**src/rtl/jtdsp16_rom_cache_if.sv**
```systemverilog
// Bus bundle between the DSP core / external ROM side and the program-memory
// fetch cache. The cache is the slave; the core and ROM controller drive the
// master side.
interface jtdsp16_rom_cache_if #(
   parameter int DW = 16
);
   logic          cen;       // core clock enable request
   logic          flush;     // invalidate every cache entry
   logic [15:0]   addr;      // program counter
   logic [DW-1:0] dout;      // instruction word for addr
   logic          core_cen;  // gated core clock enable
   logic          stall;     // miss pending
   logic          ext_cs;    // external ROM request
   logic [15:0]   ext_addr;  // external ROM address
   logic [DW-1:0] ext_data;  // external ROM data
   logic          ext_ok;    // external data valid, held until ext_cs drops

   modport slave (
      input  cen, flush, addr, ext_data, ext_ok,
      output dout, core_cen, stall, ext_cs, ext_addr
   );

   modport master (
      output cen, flush, addr, ext_data, ext_ok,
      input  dout, core_cen, stall, ext_cs, ext_addr
   );
endinterface

```
**src/rtl/jtdsp16_rom_cache.sv**
```systemverilog
// Direct-mapped instruction cache in front of a variable-latency program ROM.
// Hits are served combinationally; a miss withholds the core clock enable
// while a single-word fill is fetched through the ext_* handshake.
module jtdsp16_rom_cache #(
   parameter int AW = 4,
   parameter int DW = 16
) (
   input  logic                 clk,
   input  logic                 rstn,
   jtdsp16_rom_cache_if.slave   bus
);
   localparam int N  = 1 << AW;
   localparam int TW = 16 - AW;

   typedef enum logic { IDLE = 1'b0, WAIT = 1'b1 } state_t;

   state_t         state_reg, state_next;
   logic           ext_cs_reg, ext_cs_next;
   logic [15:0]    ext_addr_reg, ext_addr_next;
   logic           flush_latch_reg, flush_latch_next;
   logic [N-1:0]   valid_reg, valid_next;

   // Data and tag storage carry no reset; only the valid bits matter after reset
   logic [DW-1:0]  data_mem [N];
   logic [TW-1:0]  tag_mem  [N];

   logic [AW-1:0]  idx;
   logic [TW-1:0]  addr_tag;
   logic [AW-1:0]  fill_idx;
   logic           hit;
   logic           fill_done;
   logic           fill_valid;

   assign idx      = bus.addr[AW-1:0];
   assign addr_tag = bus.addr[15:AW];
   assign fill_idx = ext_addr_reg[AW-1:0];

   // Lookup is combinational so a hit costs no extra cycle
   assign hit = valid_reg[idx] && (tag_mem[idx] == addr_tag);

   assign bus.dout     = hit ? data_mem[idx] : '0;
   assign bus.stall    = !hit || (state_reg != IDLE);
   assign bus.core_cen = bus.cen && !bus.stall;
   assign bus.ext_cs   = ext_cs_reg;
   assign bus.ext_addr = ext_addr_reg;

   // Next-state logic: launch a fill on a miss, retire it when ext_ok arrives
   always_comb begin
      state_next       = state_reg;
      ext_cs_next      = ext_cs_reg;
      ext_addr_next    = ext_addr_reg;
      flush_latch_next = flush_latch_reg;
      fill_done        = 1'b0;
      case (state_reg)
         IDLE: begin
            flush_latch_next = 1'b0;
            if (!hit) begin
               ext_addr_next = bus.addr;
               ext_cs_next   = 1'b1;
               state_next    = WAIT;
            end
         end
         WAIT: begin
            if (bus.ext_ok) begin
               fill_done        = 1'b1;
               ext_cs_next      = 1'b0;
               flush_latch_next = 1'b0;
               state_next       = IDLE;
            end else if (bus.flush) begin
               // Remember the flush so the in-flight word is not marked valid
               flush_latch_next = 1'b1;
            end
         end
         default: begin
            state_next  = IDLE;
            ext_cs_next = 1'b0;
         end
      endcase
   end

   // A fill that overlaps a flush completes its handshake but stays invalid
   assign fill_valid = fill_done && !bus.flush && !flush_latch_reg;

   generate
      for (genvar gi = 0; gi < N; gi++) begin : g_valid
         assign valid_next[gi] = bus.flush ? 1'b0 :
                                 (fill_valid && fill_idx == AW'(gi)) ? 1'b1 :
                                 valid_reg[gi];
      end
   endgenerate

   // Control registers; reset aborts any pending request immediately
   always_ff @(posedge clk or negedge rstn) begin
      if (!rstn) begin
         state_reg       <= IDLE;
         ext_cs_reg      <= 1'b0;
         ext_addr_reg    <= 16'h0000;
         flush_latch_reg <= 1'b0;
         valid_reg       <= '0;
      end else begin
         state_reg       <= state_next;
         ext_cs_reg      <= ext_cs_next;
         ext_addr_reg    <= ext_addr_next;
         flush_latch_reg <= flush_latch_next;
         valid_reg       <= valid_next;
      end
   end

   // Fill write into the data and tag arrays (direct-mapped overwrite)
   always_ff @(posedge clk) begin
      if (fill_done) begin
         data_mem[fill_idx] <= bus.ext_data;
         tag_mem[fill_idx]  <= ext_addr_reg[15:AW];
      end
   end
endmodule

```
**src/flat_wrapper.sv**
```systemverilog
// flat-port wrapper written by rule: the top's interface ports become plain ports
module jtdsp16_rom_cache_flat 
#(
   parameter int AW = 4,
   parameter int DW = 16
)
  (clk, rstn, bus_cen, bus_flush, bus_addr, bus_ext_data, bus_ext_ok, bus_dout, bus_core_cen, bus_stall, bus_ext_cs, bus_ext_addr);
  jtdsp16_rom_cache_if #(.DW(DW)) bus_i ();
  input  logic clk;
  input  logic rstn;
  input wire logic [$bits(bus_i.cen)-1:0] bus_cen;
  input wire logic [$bits(bus_i.flush)-1:0] bus_flush;
  input wire logic [$bits(bus_i.addr)-1:0] bus_addr;
  input wire logic [$bits(bus_i.ext_data)-1:0] bus_ext_data;
  input wire logic [$bits(bus_i.ext_ok)-1:0] bus_ext_ok;
  output wire logic [$bits(bus_i.dout)-1:0] bus_dout;
  output wire logic [$bits(bus_i.core_cen)-1:0] bus_core_cen;
  output wire logic [$bits(bus_i.stall)-1:0] bus_stall;
  output wire logic [$bits(bus_i.ext_cs)-1:0] bus_ext_cs;
  output wire logic [$bits(bus_i.ext_addr)-1:0] bus_ext_addr;
  assign bus_i.cen = bus_cen;
  assign bus_i.flush = bus_flush;
  assign bus_i.addr = bus_addr;
  assign bus_i.ext_data = bus_ext_data;
  assign bus_i.ext_ok = bus_ext_ok;
  assign bus_dout = bus_i.dout;
  assign bus_core_cen = bus_i.core_cen;
  assign bus_stall = bus_i.stall;
  assign bus_ext_cs = bus_i.ext_cs;
  assign bus_ext_addr = bus_i.ext_addr;
  jtdsp16_rom_cache #(.AW(AW), .DW(DW)) u_core (.clk(clk), .rstn(rstn), .bus(bus_i));
endmodule
```
**config.mk**
```make
export PLATFORM = asap7
export DESIGN_NAME = jtdsp16_rom_cache_flat
export DESIGN_NICKNAME = d
export VERILOG_FILES = /design/src/rtl/jtdsp16_rom_cache_if.sv /design/src/rtl/jtdsp16_rom_cache.sv /design/src/flat_wrapper.sv
export SDC_FILE = /design/constraint.sdc
export NUM_CORES = 1
export LEC_CHECK = 0
export BUFFER_PORTS_ARGS = -buffer_cell BUFx2_ASAP7_75t_R
export CAP_MARGIN = 30
export CORE_MARGIN = 1.2
export CORE_UTILIZATION = 50
export CORNER = BC
export CTS_CLUSTER_SIZE = 28
export DETAILED_ROUTE_END_ITERATION = 8
export PLACE_DENSITY = 0.72
export SYNTH_ARGS = -nofsm -noshare
export SYNTH_HDL_FRONTEND = slang
export SYNTH_SLANG_ARGS = --single-unit
```
**constraint.sdc**
```tcl
# times in ps, capacitances in fF
create_clock -name clk -period 340 [get_ports clk]
set_input_delay 34 -clock clk [delete_from_list [all_inputs] [get_ports clk]]
set_output_delay 34 -clock clk [all_outputs]
set_load 2 [all_outputs]
```
==> results.sh, run 1 <==
export IMPL_gp_congestion=0.592
export IMPL_rsz0062_at_grt="true"
export IMPL_nNetsFinal=2742
export IMPL_io_pins=72
export IMPL_finalPower_mw=8.53
export IMPL_crit_path_end_kind="primary output"
export IMPL_drtIter0Drc=642
export IMPL_timing_hold_ws_ps=2.08
export IMPL_synth_area_um2=334
export IMPL_wl_m3_um=3710
export IMPL_syn_avg_cell_area_um2=0.126
export IMPL_synth_largest_area_cell="DFFHQNx1"
export IMPL_synth_area_leaders="DFFHQNx1, NAND2x1, AO21x1"
export IMPL_skew_ps=10.9
export IMPL_status="finished, violations left"
export IMPL_drc_errors=0
export IMPL_total_leakage_power_nw=224
export IMPL_critPathTopFamily="compound AO/OA/AOI/OAI gates"
export IMPL_cts_max_path_buffers=3
export IMPL_drt_total_wl_um=7470
export IMPL_finalSetupViolations=18
export IMPL_crit_chain="BUFx3 -> BUFx6f -> BUFx6f -> OA211x2 -> OR3x1 -> OA211x2 -> OA21x2 -> BUFx3"
export IMPL_numCtsBuffers=25
export IMPL_ys_types=33
export IMPL_drt_first_pass_iters=4
export IMPL_area_growth_pct=6.25
export IMPL_reg_top3="u_core.data_mem: 256 flops, u_core.tag_mem: 192 flops"
export IMPL_path_clk_slew_ps=15
export IMPL_grt_overflow_total=0
export IMPL_syn_inst=2656
export IMPL_min_period_ps=381
export IMPL_track_usage_pct=10.9
export IMPL_period_share_pct=112
export IMPL_grt_pass1_wl_um=11200
export IMPL_largest_register="u_core.data_mem"
export IMPL_dr_wl_m4_um=826
export IMPL_cp_required_ps=306
export IMPL_clock_latency_ps=76
export IMPL_cts_tree="done"
export IMPL_die_w_um=28.2
export IMPL_cts_root_buf="BUFx8"
export IMPL_synth_seq_cells=483
export IMPL_via_per_inst=7.84
export IMPL_die_area_um2=798
export IMPL_worst_path_max_delay_cell="OA211x2"
export IMPL_tightestPinTransition_ps=268
export IMPL_num_antenna_cells=0
export IMPL_final_antenna_net_count=0
export IMPL_htreeDepth=1
export IMPL_pwr_density_cell_mw_per_mm2=24000
export IMPL_r2r_start="u_core.tag_mem[13][10]"
export IMPL_start_kind="input port"
export IMPL_crit_start="bus_addr[1]"
export IMPL_utilization_pct=53.7
export IMPL_yosysSeqAreaShare_pct=43.1
export IMPL_routed_top_layer="M5"
export IMPL_yosysTopAreaCellShare_pct=39.1
export IMPL_crit_arrival_ps=347
export IMPL_min_delay_start="bus_ext_data[6]"
export IMPL_slew_viol_final=0
export IMPL_layout_drive_gt1_share_pct=32.8
export IMPL_clock_sinks=483
export IMPL_synth_warnings=1
export IMPL_final_area_um2=355
export IMPL_critPathBufInv=4
export IMPL_largest_reg_flops=256
export IMPL_criticalPathCategory="input port to primary output"
export IMPL_io_buffer_count=71
export IMPL_peakVddDrop_uv=8990
export IMPL_grt_max_degree=98
export IMPL_wl_per_cell_um=2.52
export IMPL_slowest_delay_ps=79
export IMPL_dp_hpwl_um=4830
export IMPL_setup_ws_ps=-41.1
export IMPL_grt_pass1_vias=20500
export IMPL_worstPathMaxFanout=97
export IMPL_placed_cell_area_um2=339
export IMPL_initial_core_util_pct=50.6
export IMPL_vias=23200
export IMPL_clock_fmax_mhz=2620
export IMPL_slew_headroom_pct=16.3
export IMPL_hold_class="input port to flip-flop"
export IMPL_wl_m2_um=2780
export IMPL_core_um2=661
export IMPL_die_h_um=28.2
export IMPL_maxCapViolCount=0
export IMPL_violations="negative setup slack"
export IMPL_rows=95
export IMPL_finalHoldViolCount=0
==> what timing repair did <==
action                     4_1_cts  5_1_grt
pin swaps                        1        0
hold endpoints to repair       206        1
gates resized for setup         15        1
setup buffers                    7        0
hold buffers                    48        1
setup endpoints to repair       18       18
==> layout make-up <==
class | instances | area [um^2]
Fill cell | 3360 | 306
Multi-Input combinational cell | 1712 | 162
Sequential cell | 483 | 144
Timing Repair Buffer | 222 | 19.1
Clock buffer | 40 | 10.9
Inverter | 226 | 9.90
Tap cell | 238 | 6.94
Tie cell | 35 | 1.53
Clock inverter | 5 | 0.452
==> report_power, final <==
group	switching [mW]	internal, mW	leakage, nW
Clock	0.763	0.912	11.1
Sequential	0.564	3.74	70.7
Combinational	1.05	1.50	142
Total	2.37	6.16	224
==> per-layer routing <==
layer  vias to the layer above  global-route usage, %
M1                        8836                      -
M6                           0                      0
M2                       12800                   26.2
M7                           -                      0
M4                         112                   2.05
M3                        1454                   23.1
M5                           0                   1.57
==> worst register-to-register path, delay by kind of cell (launching register included) <==
family	cells	stage delay, ps
simple gates	5	108
compound gates	3	85
flops	1	45
buf+inv	2	35
xor+xnor	1	20
==> cell usage after synthesis (all sizes together) <==
master	count
OAI21	13
BUF	234
OR5	1
AOI21	6
AND2	159
XNOR2	4
OR3	77
AO22	4
NAND2	390
AOI22	8
DFFHQN	448
NOR2	186
AND5	1
AND4	11
INV	226
AO21	347
AO33	5
OA211	198
OA33	7
AO32	1
TIEHI	1
OA22	1
OR4	18
DFFASRHQN	35
OR2	5
AND3	23
NOR3	2
OA21	245
==> cell usage in the layout, fill, tap and decap left out, types with 6 or more instances in the layout <==
cell type and n:
AND2x2 157, AND3x1 23, AND4x1 10, AO21x1 347
AOI21x1 6, AOI22x1 8, BUFx12 6, BUFx16f 22
BUFx2 108, BUFx3 97, BUFx6f 20, DFFASRHQNx1 35
DFFHQNx1 448, INVx1 225, NAND2x1 390, NOR2x1 185
OA211x2 198, OA21x2 245, OA33x2 7, OAI21x1 13
OR3x1 77, OR4x1 18, TIEHIx1 35
==> logic make-up after synthesis <==
group / Yosys count / share of synthesized area [%]
flip-flops: 483 / 43.1
AND/OR/NAND/NOR: 873 / 23.1
buffers and inverters: 460 / 8.37
other: 1 / 0.0131
AO/OA/AOI/OAI: 835 / 25.3
XOR/XNOR: 4 / 0.192
==> final timing paths <==
path	end	slack [ps]	cells past startpoint
worst min register to register	u_core.valid_reg[7]	41	1
max in group asynchronous	u_core.bus.ext_addr[9]	281	5
worst min-delay path	u_core.data_mem[13][6]	2	3
min in group asynchronous	u_core.bus.ext_addr[6]	4	5
worst max-delay path	bus_dout[2]	-41	8
worst max register to register	u_core.bus.ext_addr[10]	40	11
==> stage by stage <==
stage                     TNS, ps  setup slack (ps)  instances
after detailed placement    -40.4             -3.27       2860
after CTS                    -468             -27.1       2960
final                        -537             -41.1       2961
after global placement          0              2.34       2860
after floorplan                 0              16.1       2690
after global routing         -591             -34.3       2961
Power figures use the tool's default switching activity.
==> run 2, diff against run 1 <==
--- a/config.mk
+++ b/config.mk
@@ -13,6 +13,7 @@
 export CTS_CLUSTER_SIZE = 28
 export DETAILED_ROUTE_END_ITERATION = 8
 export PLACE_DENSITY = 0.72
+export SKIP_LAST_GASP = 1
 export SYNTH_ARGS = -nofsm -noshare
 export SYNTH_HDL_FRONTEND = slang
 export SYNTH_SLANG_ARGS = --single-unit
==> run 2 against run 1 <==
Against the previous run:
- the run still ends with negative setup slack unresolved
- global-route usage barely moved
- cell area is essentially flat
- register-to-register slack is essentially flat
- worst hold slack improved by 0.090 ps
- cell count is the same
- largest power group unchanged
==> results.sh, run 2 (same netlist as run 1, synthesis figures left out) <==
export IMPL_crit_arrival_ps=352
export IMPL_grt_pass1_vias=20500
export IMPL_pre_cts_slack_ps=-3.27
export IMPL_dp_hpwl_um=4830
export IMPL_reg_top3="u_core.data_mem: 256 flops, u_core.tag_mem: 192 flops"
export IMPL_period_share_pct=113
export IMPL_largest_reg_flops=256
export IMPL_final_cell_mix="DFFHQNx1, NAND2x1, AO21x1"
export IMPL_violations="negative setup slack"
export IMPL_criticalPathCategory="input port to primary output"
export IMPL_finalHoldViolCount=0
export IMPL_largest_register="u_core.data_mem"
export IMPL_grt_max_degree=98
export IMPL_htreeDepth=1
export IMPL_timing_hold_ws_ps=2.17
export IMPL_io_pins=72
export IMPL_setup_ws_ps=-45.9
export IMPL_timing_rr_end="u_core.bus.ext_addr[10]"
export IMPL_wl_per_cell_um=2.52
export IMPL_track_usage_pct=10.9
export IMPL_path_clk_slew_ps=17
export IMPL_total_leakage_power_nw=224
export IMPL_p_int_mw=6.16
export IMPL_crit_start="bus_addr[1]"
export IMPL_placed_cell_area_um2=339
export IMPL_drt_first_pass_iters=5
export IMPL_layout_drive_gt1_share_pct=32.8
export IMPL_clock_latency_ps=75
export IMPL_die_h_um=28.2
export IMPL_maxCapViolCount=0
export IMPL_grt_overflow_total=0
export IMPL_skew_ps=9.73
export IMPL_p_comb_share_pct=29.9
export IMPL_rsz0062_at_grt="true"
export IMPL_r2r_slack_ps=40
export IMPL_final_antenna_net_count=0
export IMPL_regArea_um2=144
export IMPL_initial_core_util_pct=50.6
export IMPL_pwr_density_cell_mw_per_mm2=24100
export IMPL_final_area_um2=355
export IMPL_drc_errors=0
export IMPL_fillers=3354
export IMPL_cts_root_buf="BUFx8"
export IMPL_numCtsBuffers=25
export IMPL_switching_share_pct=27.8
export IMPL_cts_tree="done"
export IMPL_clock_fmax_mhz=2590
export IMPL_nNetsFinal=2742
export IMPL_utilization_pct=53.7
export IMPL_slew_headroom_pct=14.7
export IMPL_vias=23200
export IMPL_start_kind="input port"
export IMPL_status="finished, violations left"
export IMPL_area_growth_pct=6.18
export IMPL_p_clk_share_pct=19.6
export IMPL_crit_path_end_kind="primary output"
export IMPL_pwr_share_seq_pct=50.5
export IMPL_worst_r2r_path_depth=11
export IMPL_p_switching_mw=2.37
export IMPL_cts_max_path_buffers=3
export IMPL_core_um2=661
export IMPL_rows=95
export IMPL_crit_end="bus_dout[2]"
export IMPL_via_per_inst=7.83
export IMPL_tightestPinTransition_ps=273
export IMPL_finalSetupViolations=18
export IMPL_die_area_um2=798
export IMPL_io_buffer_count=71
export IMPL_die_w_um=28.2
export IMPL_r2r_start="u_core.tag_mem[13][10]"
export IMPL_worstPathMaxFanout=97
export IMPL_gp_congestion=0.592
export IMPL_clock_sinks=483
export IMPL_drt_total_wl_um=7460
export IMPL_peakVddDrop_uv=9020
export IMPL_multi_input_area_um2=162
export IMPL_num_antenna_cells=0
export IMPL_hold_class="input port to flip-flop"
export IMPL_grt_pass1_wl_um=11200
export IMPL_mostFrequentLayoutCell="DFFHQNx1"
export IMPL_cp_required_ps=306
export IMPL_min_period_ps=386
export IMPL_slew_viol_final=0
export IMPL_drtIter0Drc=665
## run 2: cell types whose count changed in the layout (fill, tap and decap cells not counted)
| cell | previous run | this run |
|---|---|---|
| BUFx3 | 97 | 85 |
| AND2x2 | 157 | 158 |
| BUFx2 | 108 | 120 |
| AND2x4 | 2 | 1 |
## run 2: through the flow
stage	cells	total power, mW	setup TNS (ps)
final	2961	8.53	-585
after global routing	2961	8.74	-609
after CTS	2960	8.53	-485
after detailed placement	2860	6.87	-40.4
after global placement	2860	6.84	0
after floorplan	2690	6.63	0
## run 2: repair_timing
action                                  4_1_cts  5_1_grt
pin swaps                                     1        0
hold buffers                                 48        1
endpoints found under the setup margin       18       18
setup buffers                                 7        0
endpoints found under the hold margin       206        1
gates resized for setup                       3        0
## run 2: power groups by stage
stage	clock network (mW)	logic (mW)	registers, mW
2_1_floorplan	0	2.30	4.33
3_3_place_gp	0	2.45	4.38
3_5_place_dp	0	2.48	4.39
4_1_cts	1.68	2.53	4.31
5_1_grt	1.74	2.66	4.35
6_report	1.68	2.55	4.31
## run 2: cell type report
cell class                 count  share of cell area [%]
multi-input combinational   1712                    45.7
inverter                     226                    2.79
tie                           35                   0.432
tap                          238                    1.96
timing repair buffer         222                    5.32
sequential                   483                    40.6
clock buffer                  40                    3.06
clock inverter                 5                   0.127
## run 2: worst max-delay path, cell delays in order
cell	delay (ps)
BUFx3	11
BUFx6f	20
BUFx6f	30
OA211x2	80
OR3x1	21
OA211x2	28
OA21x2	18
BUFx2	15
## run 2: how the worst min path moves through the flow
stage / from / end / slack (ps) / cells past startpoint
finish: bus_ext_data[10] / u_core.data_mem[14][10] / 2 / 3
global placement: u_core.valid_reg[11] / u_core.valid_reg[11] / 41 / 1
detailed placement: u_core.valid_reg[7] / u_core.valid_reg[7] / 41 / 1
global route: rstn / u_core.bus.ext_addr[5] / 0.5 / 5
floorplan: rstn / u_core.bus.ext_addr[0] / 17 / 0
CTS: bus_addr[5] / u_core.bus.ext_addr[5] / 0.05 / 3
## run 2: per-layer routing
metal | routed length (um) | part of all wire [%] | vias to the layer above | GRT usage (%)
M1 | - | - | 8836 | -
M2 | 2800 | 38 | 12800 | 26.3
M7 | 0 | 0 | - | 0
M3 | 3700 | 50 | 1408 | 23.1
M4 | 801 | 11 | 102 | 2.00
M6 | 0 | 0 | 0 | 0
M5 | 155 | 2.1 | 0 | 1.57
